--- config.mk ---
export PLATFORM = ihp-sg13g2
export DESIGN_NAME = button_debounce_start_flat
export DESIGN_NICKNAME = d
export VERILOG_FILES = /design/src/rtl/button_debounce_start_if.sv /design/src/rtl/button_debounce_start.sv /design/src/flat_wrapper.sv
export SDC_FILE = /design/constraint.sdc
export NUM_CORES = 1
export LEC_CHECK = 0
export BUFFER_PORTS_ARGS = -buffer_cell sg13g2_buf_2
export CORE_MARGIN = 20
export CORE_UTILIZATION = 45
export CTS_CLUSTER_SIZE = 4
export DETAILED_ROUTE_END_ITERATION = 7
export GPL_TIMING_DRIVEN = 0
export PLACE_DENSITY_LB_ADDON = 0.05
export SYNTH_ARGS = -nofsm -noshare
export SYNTH_HDL_FRONTEND = slang
export SYNTH_SLANG_ARGS = --single-unit
--- constraint.sdc ---
create_clock -name clock -period 1.7 [get_ports clock]
set_input_delay 0.255 -clock clock [delete_from_list [all_inputs] [get_ports clock]]
set_output_delay 0.255 -clock clock [all_outputs]
set_load 0.005 [all_outputs]
--- src/rtl/button_debounce_start_if.sv ---
// Button-side signal bundle: the raw pin going in and the conditioned level/strobes coming out.
interface button_debounce_start_if;
   logic btn;
   logic btn_db;
   logic press_pulse;
   logic release_pulse;
   logic start;

   modport master (
      output btn,
      input  btn_db,
      input  press_pulse,
      input  release_pulse,
      input  start
   );

   modport slave (
      input  btn,
      output btn_db,
      output press_pulse,
      output release_pulse,
      output start
   );
endinterface

--- src/rtl/button_debounce_start.sv ---
// Push-button conditioner: two-flop synchroniser, counter-qualified debounce FSM,
// press/release strobes and the start level that enables the seven-segment driver.
module button_debounce_start #(
   parameter int STABLE_CYCLES = 1_000_000,
   parameter bit TOGGLE        = 1'b1
) (
   input  logic                    clock,
   input  logic                    reset,
   button_debounce_start_if.slave  bus
);

   localparam int CNT_W = $clog2(STABLE_CYCLES + 1);
   localparam logic [CNT_W-1:0] CNT_LAST = CNT_W'(STABLE_CYCLES - 1);
   localparam logic [CNT_W-1:0] CNT_ONE  = CNT_W'(1);

   typedef enum logic [1:0] {
      IDLE,
      RISE_CHK,
      HIGH,
      FALL_CHK
   } state_t;

   logic             r_s1;
   logic             r_s2;
   state_t           r_state;
   logic [CNT_W-1:0] r_cnt;
   logic             r_btnDb;
   logic             r_press;
   logic             r_release;
   logic             r_start;

   state_t           w_nextState;
   logic [CNT_W-1:0] w_nextCnt;
   logic             w_pressEvt;
   logic             w_releaseEvt;
   logic             w_btnDbNext;
   logic             w_startNext;

   // Only r_s2 is allowed to reach the FSM; r_s1 may be metastable.
   always_ff @(posedge clock) begin
      if (reset) begin
         r_s1      <= 1'b0;
         r_s2      <= 1'b0;
         r_state   <= IDLE;
         r_cnt     <= '0;
         r_btnDb   <= 1'b0;
         r_press   <= 1'b0;
         r_release <= 1'b0;
         r_start   <= 1'b0;
      end else begin
         r_s1      <= bus.btn;
         r_s2      <= r_s1;
         r_state   <= w_nextState;
         r_cnt     <= w_nextCnt;
         r_btnDb   <= w_btnDbNext;
         r_press   <= w_pressEvt;
         r_release <= w_releaseEvt;
         r_start   <= w_startNext;
      end
   end

   // The counter restarts on every state change, so it tops out at CNT_LAST and never wraps.
   always_comb begin
      w_nextState  = r_state;
      w_nextCnt    = r_cnt;
      w_pressEvt   = 1'b0;
      w_releaseEvt = 1'b0;
      unique case (r_state)
         IDLE: begin
            if (r_s2) begin
               w_nextState = RISE_CHK;
               w_nextCnt   = CNT_ONE;
            end
         end
         RISE_CHK: begin
            if (!r_s2) begin
               w_nextState = IDLE;
               w_nextCnt   = '0;
            end else if (r_cnt == CNT_LAST) begin
               w_nextState = HIGH;
               w_nextCnt   = '0;
               w_pressEvt  = 1'b1;
            end else begin
               w_nextCnt   = r_cnt + CNT_ONE;
            end
         end
         HIGH: begin
            if (!r_s2) begin
               w_nextState = FALL_CHK;
               w_nextCnt   = CNT_ONE;
            end
         end
         FALL_CHK: begin
            if (r_s2) begin
               w_nextState  = HIGH;
               w_nextCnt    = '0;
            end else if (r_cnt == CNT_LAST) begin
               w_nextState  = IDLE;
               w_nextCnt    = '0;
               w_releaseEvt = 1'b1;
            end else begin
               w_nextCnt    = r_cnt + CNT_ONE;
            end
         end
         default: begin
            w_nextState = IDLE;
            w_nextCnt   = '0;
         end
      endcase
   end

   // The debounced level is high in both states that follow an accepted press.
   always_comb begin
      w_btnDbNext = (w_nextState == HIGH) || (w_nextState == FALL_CHK);
      if (TOGGLE) begin
         w_startNext = r_start ^ w_pressEvt;
      end else begin
         w_startNext = w_btnDbNext;
      end
   end

   assign bus.btn_db        = r_btnDb;
   assign bus.press_pulse   = r_press;
   assign bus.release_pulse = r_release;
   assign bus.start         = r_start;

endmodule
--- src/flat_wrapper.sv ---
// flat-port wrapper written by rule: the top's interface ports become plain ports
module button_debounce_start_flat 
#(
   parameter int STABLE_CYCLES = 1_000_000,
   parameter bit TOGGLE        = 1'b1
)
  (clock, reset, bus_btn, bus_btn_db, bus_press_pulse, bus_release_pulse, bus_start);
  button_debounce_start_if bus_i ();
  input  logic clock;
  input  logic reset;
  input wire logic [$bits(bus_i.btn)-1:0] bus_btn;
  output wire logic [$bits(bus_i.btn_db)-1:0] bus_btn_db;
  output wire logic [$bits(bus_i.press_pulse)-1:0] bus_press_pulse;
  output wire logic [$bits(bus_i.release_pulse)-1:0] bus_release_pulse;
  output wire logic [$bits(bus_i.start)-1:0] bus_start;
  assign bus_i.btn = bus_btn;
  assign bus_btn_db = bus_i.btn_db;
  assign bus_press_pulse = bus_i.press_pulse;
  assign bus_release_pulse = bus_i.release_pulse;
  assign bus_start = bus_i.start;
  button_debounce_start #(.STABLE_CYCLES(STABLE_CYCLES), .TOGGLE(TOGGLE)) u_core (.clock(clock), .reset(reset), .bus(bus_i));
endmodule
==> results of run 1 <==
==> registers in the layout, indices dropped and copies added, names as in the netlist <==
register	flops
u_core.bus.press_pulse	1
u_core.bus.release_pulse	1
u_core.bus.start	1
u_core.r_cnt	20
u_core.r_s1	1
u_core.r_s2	1
u_core.r_state	2
==> final cells by class <==
type	instances	share of cell area
Sequential cell	27	0.426
Multi-Input combinational cell	136	0.418
Tie cell	27	0.0631
Timing Repair Buffer	14	0.0362
Buffer	7	0.0245
Clock buffer	5	0.0234
Inverter	4	0.00701
Clock inverter	1	0.00175
==> cells by family after synthesis <==
kind of cell / count (synthesis)
mux: 2
other cells: 1
xor+xnor: 1
buf+inv: 11
compound gates: 35
simple gates: 98
flops: 27
==> routing by layer <==
| metal | vias to the layer above | part of all wire | GRT usage |
|---|---|---|---|
| Metal5 | - | 0 | 0 |
| Metal1 | 713 | - | - |
| Metal4 | 0 | 0.029 | 0 |
| Metal2 | 594 | 0.52 | 0.118 |
| Metal3 | 30 | 0.45 | 0.0752 |
==> cells in the final DEF (no fill, tap or decap) <==
master,instances
dfrbpq_1,27
tiehi,27
nand2_1,18
nor2_1,16
nand3_1,14
o21ai_1,14
a21oi_1,11
buf_1,10
nor2b_1,9
buf_4,8
nand4_1,8
buf_2,8
and2_1,8
a22oi_1,8
nor3_1,6
inv_1,5
nor4_1,4
nand2b_1,3
and3_1,3
or3_1,3
nor3_2,2
mux2_1,2
a21o_1,2
xor2_1,1
or2_1,1
nor4_2,1
and4_1,1
or4_1,1
==> through the flow <==
stage / instances / setup WS (ns) / util / cell area (sq um) / hold WS (ns)
after detailed placement: 213 / 0.142 / 0.543 / 3010 / 0.264
after floorplan: 201 / 0.525 / - / 2920 / 0.246
final: 221 / 0.160 / 0.560 / 3110 / 0.196
after CTS: 219 / 0.119 / 0.557 / 3090 / 0.193
after global routing: 221 / 0.0338 / 0.560 / 3110 / 0.186
after global placement: 206 / 0.329 / 0.534 / 2960 / 0.256
==> power groups by stage <==
stage / Clock (mW) / Combinational [mW] / Sequential, mW
final: 0.245 / 0.0349 / 0.862
after global routing: 0.277 / 0.0400 / 0.861
after CTS: 0.253 / 0.0331 / 0.862
after detailed placement: 0 / 0.0331 / 0.875
after global placement: 0 / 0.0300 / 0.874
after floorplan: 0 / 0.0246 / 0.874
==> path summary, 6_finish.rpt <==
kind | start | cells after the start | endpoint | slack (ns)
worst max register to register | u_core.r_cnt[0] | 7 | u_core.r_state[1] | 0.16
worst min-delay path | reset | 2 | u_core.r_cnt[8] | 0.20
worst min register to register | u_core.r_s1 | 1 | u_core.r_s2 | 0.28
worst max-delay path | u_core.r_cnt[0] | 7 | u_core.r_state[1] | 0.16
==> run_results.csv, run 1 <==
group,metric,value,unit
status,status,"finished, final reports clean",
logic_synthesis,synth_xor_area_frac,0.00532,
logic_synthesis,synth-simple-area-share,0.333,
clock_tree,cts_max_level,2,
routing,route.metal3.wl,1960,microns
place,gp_congestion,0.463,
place,hpwl,3260,microns
logic_synthesis,synthMuxAreaShare,0.0133,
floorplan,num_io_pins,7,
logic_synthesis,yosys-top-cells-count,"dfrbpq_1 (27), nand2_1 (18), nor2_1 (16)",
logic_synthesis,ys_seq_area_frac,0.485,
logic_synthesis,synth_cell_types,28,
logic_synthesis,synth_area_leaders,"dfrbpq_1 (49%), nand2_1 (4.8%), nand3_1 (4.7%), o21ai_1 (4.7%), nor2_1 (4.3%)",
critical_path,critPathMaxStageDelay,0.34,ns
critical_path,crit_fanout,8,
routing,firstDrtPassIters,4,
grt,grt_pass1_wl,7570,microns
finish,fillers,308,
logic_synthesis,synth_cells,175,
power,fin_total_pwr,1.14,mW
power,p_switching,0.160,mW
routing,viasPerCell,6.05,
grt,antenna_found_initial,0,
floorplan,initial_core_util,0.491,
floorplan,taps,0,
logic_synthesis,synth_top_area_share,0.485,
logic_synthesis,synth_seq_cells,27,
grt,grt_overflow,0,
logic_synthesis,synth-main-ff-cell,"dfrbpq_1",
routing,first_iter_violations,111,
logic_synthesis,yosys.area.top_type,"dfrbpq_1",
floorplan,num_rows,19,
routing,metal4_length,127,microns
sta,hold_viol,0,
floorplan,die_area,13900,sq um
clock_tree,post-cts-setup-buffers,0,
routing,drc_errors,0,
floorplan,die_h,118,microns
finish,regArea,1320,sq um
critical_path,path_buf_inv,2,
floorplan,die_x,118,microns
critical_path,crit_path_top_delay_cell,"nand4_1",
logic_synthesis,ys_warn_count,1,
finish,fin_nets,225,
clock_tree,cts-root-buf,"buf_4",
power,combPwrFrac,0.031,
routing,metal2Wirelength,2230,microns
critical_path,critPathCaptureType,"flip-flop",
power,pwr_density_cell,368,nW/um^2
place,port_buffers,5,
clock_tree,numCtsBuffers,5,
sta,fin_crit,1.54,ns
critical_path,path_cells,"nand3_1 -> buf_4 -> buf_1 -> nor3_2 -> nand4_1 -> mux2_1 -> nor2b_1",
clock_tree,cts_tree,"built",
sta,finalSetupTns,0,ns
finish,multiInputGateArea,1300,sq um
floorplan,core_area,5550,sq um
sta,slew_headroom,0.847,
clock_tree,clk_latency,0.20,ns
flow_run,drv_cap,0,
clock_tree,path_clk_slew,0.05,ns
logic_synthesis,netlist_area,2730,sq um
min_path,hp-class,"in -> reg",
critical_path,critPathKind,"reg -> reg",
sta,rsz0062_at_grt,"false",
grt,grt_usage,0.0470,
sta,finalCritPeriodShare,0.906,
critical_path,critical_path.top_delay_family,"simple AND/OR/NAND/NOR gates",
clock_tree,numClockSinks,27,
clock_tree,hold_buffers,0,
logic_synthesis,yosys.cell_count.top_type,"dfrbpq_1",
sta,slew_viol_final,0,
clock_tree,clock_path_buffers,2,
power,switching_share,0.140,
grt,grt_pass1_vias,1364,
logic_synthesis,synth.avg_cell_area,15.6,sq um
logic_synthesis,synth_comb_area_leader,"simple AND/OR/NAND/NOR gates",
power,power_frac_seq,0.755,
sta,setup_viol,0,
sta,drv_fanout,0,
critical_path,start_kind,"flip-flop",
power,vdd.ir_drop.worst,3.40,mV
finish,area_delta_synth_final,13.9,%
routing,antenna_left,0,
sta,fmax,0.649,GHz
finish,drive_gt1_frac,0.0860,
power,pwr-share-clk,0.215,
critical_path,critPathArrivalTime,1.61,ns
critical_path,required,1.77,ns
sta,fin_worst_skew,0.00563,ns
routing,drt-wirelength-per-cell,19.5,microns
routing,vias,1337,
grt,grt_max_degree,9,
finish,n_antenna_cell,0,
clock_tree,cts.repair.resized,0,
routing,wl,4320,microns
power,total_leakage_power,164,nW
power,cell_internal_pwr,0.982,mW
logic_synthesis,synth_compound_area_frac,0.124,
sta,worstMarginPinSlew,0.383,ns
Note: power is estimated with default switching activity, not from simulation.
==> run 2: changes to the inputs <==
--- a/config.mk
+++ b/config.mk
@@ -5,6 +5,7 @@
 export SDC_FILE = /design/constraint.sdc
 export NUM_CORES = 1
 export LEC_CHECK = 0
+export ABC_AREA = 1
 export BUFFER_PORTS_ARGS = -buffer_cell sg13g2_buf_2
 export CORE_MARGIN = 20
 export CORE_UTILIZATION = 45
==> run 2 against run 1 <==
Compared with the run above: via count decreased by 11%; worst hold slack improved by 0.011 ns; clock power about the same; combinational power decreased by 7.2%; global-route usage decreased by 0.072 points; fmax decreased by 5.1%; worst setup slack got worse by 0.083 ns; non-clock buffer count increased by 11; register-to-register slack got worse by 0.08 ns; largest cell class unchanged; largest power group unchanged.
==> run_results.csv, run 2 <==
group,metric,value,unit
floorplan,num_rows,19,
logic_synthesis,netlist_area,2530,sq um
power,power_frac_seq,0.754,
logic_synthesis,synth_cell_types,23,
logic_synthesis,synth_seq_cells,27,
place,place_area,2800,sq um
power,pwr-share-clk,0.217,
flow_run,drv_cap,0,
sta,hold_viol,0,
routing,drt-wirelength-per-cell,17.8,microns
clock_tree,cts-root-buf,"buf_4",
power,pwr_density_cell,376,nW/um^2
logic_synthesis,yosys.area.top_type,"dfrbpq_1",
logic_synthesis,synth.avg_cell_area,15.0,sq um
floorplan,num_io_pins,7,
sta,setup_viol,0,
critical_path,critPathKind,"reg -> reg",
finish,drive_gt1_frac,0.105,
logic_synthesis,synth_top_area_share,0.523,
place,place_ws,-0.232,ns
grt,grt.busiest_layer,"Metal2",
floorplan,core_area,5340,sq um
floorplan,die_x,115,microns
clock_tree,clk_latency,0.20,ns
sta,fmax,0.616,GHz
power,switching_share,0.142,
logic_synthesis,ys_seq_area_frac,0.523,
routing,drc_errors,0,
critical_path,critPathArrivalTime,1.71,ns
power,cell_internal_pwr,0.980,mW
sta,fin_crit,1.62,ns
critical_path,r2r_cells,13,
grt,grt_use_metal4,0,
clock_tree,cts_max_level,2,
critical_path,crit_start,"u_core.r_cnt[0]",
critical_path,reg2reg_from,"u_core.r_cnt[0]",
critical_path,critPathCaptureType,"flip-flop",
finish,top_regs,"u_core.r_cnt: 20 flops, u_core.r_state: 2 flops",
place,hpwl,2980,microns
routing,wl,4080,microns
sta,setup_slack,0.0765,ns
sta,holdWs,0.207,ns
logic_synthesis,synth_cells,169,
logic_synthesis,synth_area_leaders,"dfrbpq_1 (52%), nand2_1 (8.3%), inv_1 (6.2%), a21oi_1 (6.1%), nor2_1 (4.3%)",
power,combPwrFrac,0.028,
logic_synthesis,synth-main-ff-cell,"dfrbpq_1",
place,port_buffers,5,
finish,fin_nets,233,
finish,top_register,"u_core.r_cnt",
clock_tree,numCtsBuffers,5,
routing,vias,1189,
sta,finalCritPeriodShare,0.955,
sta,rsz0062_at_grt,"true",
critical_path,crit_end,"u_core.r_cnt[18]",
finish,post-route-util,0.568,
place,gp_congestion,0.464,
finish,fin_area,3040,sq um
floorplan,die_area,13200,sq um
min_path,min-delay-start,"bus_btn",
critical_path,start_kind,"flip-flop",
logic_synthesis,yosys-top-cells-count,"inv_1 (29), nand2_1 (29), dfrbpq_1 (27)",
grt,metal2_usage,0.120,
logic_synthesis,ys_warn_count,1,
finish,area_delta_synth_final,20.1,%
clock_tree,numClockSinks,27,
grt,grt_max_degree,9,
routing,antenna_left,0,
clock_tree,cts_tree,"built",
floorplan,die_h,115,microns
finish,final_common_cell,"inv_1",
sta,fin_worst_skew,0.00373,ns
grt,grt_overflow,0,
sta,slew_viol_final,0,
power,total_leakage_power,149,nW
critical_path,crit_fanout,4,
finish,largest_reg_flops,20,
floorplan,initial_core_util,0.473,
sta,drv_fanout,0,
sta,worstMarginPinSlew,0.198,ns
grt,antenna_found_initial,0,
routing,first_iter_violations,72,
finish,final_cell_mix,"inv_1 (30), nand2_1 (29), tiehi (27)",
clock_tree,clock_path_buffers,2,
grt,grt_pass1_vias,1205,
grt,metal3_usage,0.0707,
grt,grt_usage,0.0463,
power,p_switching,0.162,mW
critical_path,required,1.79,ns
floorplan,taps,0,
clock_tree,path_clk_slew,0.05,ns
sta,slew_headroom,0.921,
min_path,hp-class,"in -> reg",
critical_path,r2r_slack,0.08,ns
status,status,"finished, final reports clean",
power,vdd.ir_drop.worst,2.61,mV
finish,n_antenna_cell,0,
critical_path,r2r-end,"u_core.r_cnt[18]",
grt,grt_pass1_wl,6740,microns
routing,viasPerCell,5.19,
routing,firstDrtPassIters,4,
==> run 2: cell types whose count changed after synthesis, sizes merged, moves of 3 or more <==
cell | before | now
inv | 4 | 29
nand2 | 18 | 30
o21ai | 14 | 5
and2 | 8 | 0
a21oi | 11 | 17
a221oi | 0 | 6
a22oi | 8 | 2
nand4 | 8 | 2
nor2b | 9 | 3
nand3 | 14 | 9
buf | 7 | 3
or3 | 3 | 0
==> run 2: worst min path at each step <==
stage,to,cells past startpoint
after floorplan,u_core.r_s2,1
after global placement,u_core.r_s2,1
after detailed placement,u_core.r_s2,1
after CTS,u_core.r_s1,2
after global routing,u_core.r_s1,2
final,u_core.r_s1,2
==> run 2: power by group through the flow <==
| stage | combinational, mW | clock (mW) | sequential, mW |
|---|---|---|---|
| floorplan | 0.0219 | 0 | 0.873 |
| global placement | 0.0282 | 0 | 0.874 |
| detailed placement | 0.0308 | 0 | 0.874 |
| CTS | 0.0310 | 0.259 | 0.861 |
| global route | 0.0372 | 0.281 | 0.860 |
| finish | 0.0324 | 0.248 | 0.862 |
==> run 2: logic make-up (layout without fill, tap and decap cells) <==
family          after synthesis  in the layout  synth area share
flops                        27             27             0.523
simple gates                 77             77             0.263
xor+xnor                      1              1           0.00574
compound gates               30             30             0.122
buf+inv                      33             67            0.0826
other cells                   1             27           0.00287
==> run 2: what timing repair did <==
item,CTS,global route
resized for setup,3,2
setup buffers,10,11
hold buffers,0,0
pin swaps,6,12
endpoints found under the setup margin,6,8
hold endpoints to repair,0,0
==> run 2: final cells by class <==
| type | instances | area [sq um] |
|---|---|---|
| flip-flops and latches | 27 | 1330 |
| inverters | 29 | 158 |
| tie cells | 27 | 196 |
| repair buffers | 28 | 220 |
| fillers | 324 | 2310 |
| clock buffers | 5 | 72.6 |
| plain buffers | 4 | 50.8 |
| multi-input cells | 108 | 1010 |
| clock inverters | 1 | 5.44 |
==> run 2: worst max-delay path, stage by stage, from the launching register on <==
cell	delay (ns)
dfrbpq_2	0.20
nand2_2	0.07
nor3_2	0.11
nand4_1	0.16
nor3_2	0.11
nand3_1	0.14
nor3_2	0.10
nand3_1	0.09
buf_4	0.10
nor3_2	0.12
buf_1	0.11
o21ai_1	0.09
nor2_1	0.07
nor3_1	0.04
==> run 2: per-layer routing <==
metal,routed length (microns),share of wire
Metal5,0,0
Metal4,73,0.018
Metal2,2330,0.57
Metal3,1680,0.41
==> run 2: stage by stage <==
step	std cells	total power, mW	TNS [ns]
floorplan	195	0.895	0
global placement	200	0.902	-0.680
detailed placement	205	0.905	-0.874
CTS	221	1.15	0
global route	229	1.18	-0.226
finish	229	1.14	0
==> run 3: changes to the inputs <==
==> constraint.sdc (replaced) <==
create_clock -name clock -period 1.7 [get_ports clock]
set_input_delay 0 -clock clock [delete_from_list [all_inputs] [get_ports clock]]
set_output_delay 0 -clock clock [all_outputs]
set_load 0.005 [all_outputs]
==> run 3 against run 2 <==
Compared with the run above: first-iteration DRC count is 21% lower; sequential power about the same; register-to-register slack hardly changed; core utilization is 0.61 points higher; sequential share of layout area decreased by 0.47 points; final cell count is 0.87% higher; combinational power up 8.3%; largest cell class unchanged; largest power group unchanged; highest routed layer unchanged.
==> run_results.csv, run 3 (synthesis gave the netlist of run 2 again) <==
group,metric,value,unit
status,status,"finished, final reports clean",
floorplan,core_area,5340,sq um
clock_tree,path_clk_slew,0.05,ns
floorplan,num_rows,19,
routing,firstDrtPassIters,4,
sta,finalCritPeriodShare,0.962,
finish,n_antenna_cell,0,
finish,top_regs,"u_core.r_cnt: 20 flops, u_core.r_state: 2 flops",
sta,holdWs,0.264,ns
grt,metal3_usage,0.0707,
routing,first_iter_violations,57,
power,total_leakage_power,148,nW
min_path,hp-class,"reg -> reg",
place,gp_congestion,0.464,
floorplan,die_x,115,microns
critical_path,required,1.79,ns
flow_run,drv_cap,0,
floorplan,die_h,115,microns
critical_path,crit_end,"u_core.r_cnt[18]",
critical_path,r2r_slack,0.07,ns
grt,grt_usage,0.0463,
routing,drt-wirelength-per-cell,17.7,microns
routing,vias,1205,
floorplan,die_area,13200,sq um
sta,fmax,0.612,GHz
power,vdd.ir_drop.worst,2.84,mV
critical_path,critPathCaptureType,"flip-flop",
floorplan,num_io_pins,7,
routing,viasPerCell,5.22,
critical_path,critPathKind,"reg -> reg",
place,hpwl,2980,microns
critical_path,crit_path_top_delay_cell,"dfrbpq_2",
routing,wl,4100,microns
clock_tree,numCtsBuffers,5,
sta,slew_headroom,0.920,
sta,rsz0062_at_grt,"true",
power,combPwrFrac,0.031,
sta,hold_viol,0,
grt,grt_pass1_vias,1210,
routing,drc_errors,0,
critical_path,r2r_cells,13,
routing,antenna_left,0,
power,power_frac_seq,0.752,
finish,top_register,"u_core.r_cnt",
critical_path,r2r-end,"u_core.r_cnt[18]",
clock_tree,cts_tree,"built",
grt,grt.busiest_layer,"Metal2",
grt,metal2_usage,0.120,
sta,fin_crit,1.63,ns
grt,grt_overflow,0,
power,cell_internal_pwr,0.982,mW
critical_path,start_kind,"flip-flop",
finish,area_delta_synth_final,21.4,%
power,pwr-share-clk,0.217,
power,pwr_density_cell,373,nW/um^2
grt,grt_pass1_wl,6750,microns
power,p_switching,0.163,mW
sta,slew_viol_final,0,
critical_path,critPathArrivalTime,1.72,ns
sta,setup_viol,0,
finish,largest_reg_flops,20,
critical_path,reg2reg_from,"u_core.r_cnt[0]",
critical_path,critPathMaxStageDelay,0.20,ns
finish,fin_nets,235,
clock_tree,cts_max_level,2,
critical_path,path_cells,"nand2_2 -> nor3_2 -> nand4_1 -> nor3_2 -> nand3_1 -> nor3_2 -> nand3_1 -> buf_4 -> nor3_2 -> buf_1 -> o21ai_1 -> nor2_1 -> nor3_1",
floorplan,taps,0,
place,port_buffers,5,
clock_tree,cts-root-buf,"buf_4",
grt,grt_use_metal4,0,
grt,grt_max_degree,9,
finish,drive_gt1_frac,0.104,
critical_path,crit_top_cell,"nor3_2",
finish,final_cell_mix,"inv_1 (30), nand2_1 (29), tiehi (27)",
floorplan,initial_core_util,0.473,
finish,layout.cells.non_filler,231,
clock_tree,clock_path_buffers,2,
sta,worstMarginPinSlew,0.201,ns
clock_tree,numClockSinks,27,
critical_path,crit_start,"u_core.r_cnt[0]",
power,switching_share,0.142,
finish,final_common_cell,"inv_1",
grt,antenna_found_initial,0,
clock_tree,clk_latency,0.20,ns
sta,drv_fanout,0,
place,dpl.cell_count,205,
critical_path,crit_fanout,4,
sta,fin_worst_skew,0.00513,ns
==> run 3: changes by cell type in the layout (fill, tap and decap cells not counted), sizes merged <==
cell,change
dlygate4sd3,+2
==> run 3: how the worst min path moves through the flow <==
stage	startpoint	to	slack, ns	cells after the start
after floorplan	bus_btn	u_core.r_s1	0.09	1
after global placement	bus_btn	u_core.r_s1	0.15	2
after detailed placement	bus_btn	u_core.r_s1	0.16	2
after CTS	u_core.r_s1	u_core.r_s2	0.27	1
after global routing	u_core.r_s1	u_core.r_s2	0.27	1
final	u_core.r_s1	u_core.r_s2	0.26	1
==> run 3: power groups by stage <==
stage	Combinational, mW	Sequential, mW	Clock, mW
6_report	0.0351	0.861	0.249
5_1_grt	0.0401	0.860	0.281
4_1_cts	0.0337	0.861	0.259
3_5_place_dp	0.0308	0.874	0
3_3_place_gp	0.0282	0.874	0
2_1_floorplan	0.0219	0.873	0
==> run 3: area by class of cell <==
class	count	area [sq um]
plain buffers	4	50.8
clock buffers	5	72.6
clock inverters	1	5.44
fillers	320	2280
inverters	29	158
multi-input cells	108	1010
flip-flops and latches	27	1330
tie cells	27	196
repair buffers	30	252
==> run 3: critical path: cells and delay by family (launching register included) <==
| family | cells | cell delay [ns] |
|---|---|---|
| AO/OA/AOI/OAI | 1 | 0.09 |
| buffers and inverters | 2 | 0.21 |
| flip-flops | 1 | 0.20 |
| AND/OR/NAND/NOR | 10 | 1.02 |
==> run 3: timing repair <==
| item | in CTS | in global routing |
|---|---|---|
| resized for setup | 3 | 2 |
| hold endpoints to repair | 4 | 0 |
| endpoints found under the setup margin | 6 | 8 |
| setup buffers | 10 | 11 |
| hold buffers | 2 | 0 |
| pin swaps | 6 | 12 |
==> run 3: per-layer routing <==
metal   wire, microns  share of wire  vias to the layer above
Metal5              0              0                        -
Metal4             70          0.017                        0
Metal3           1690           0.41                       17
Metal2           2340           0.57                      510
Metal1              -              -                      678
==> run 3: through the flow <==
stage | total power, mW | util | instance area (sq um) | TNS [ns] | setup WS [ns]
floorplan | 0.895 | - | 2720 | 0 | 0.0921
global placement | 0.902 | 0.517 | 2760 | -0.680 | -0.192
detailed placement | 0.905 | 0.524 | 2800 | -0.874 | -0.232
CTS | 1.15 | 0.561 | 3000 | 0 | 0.00160
global route | 1.18 | 0.574 | 3070 | -0.226 | -0.0854
finish | 1.15 | 0.574 | 3070 | 0 | 0.0653
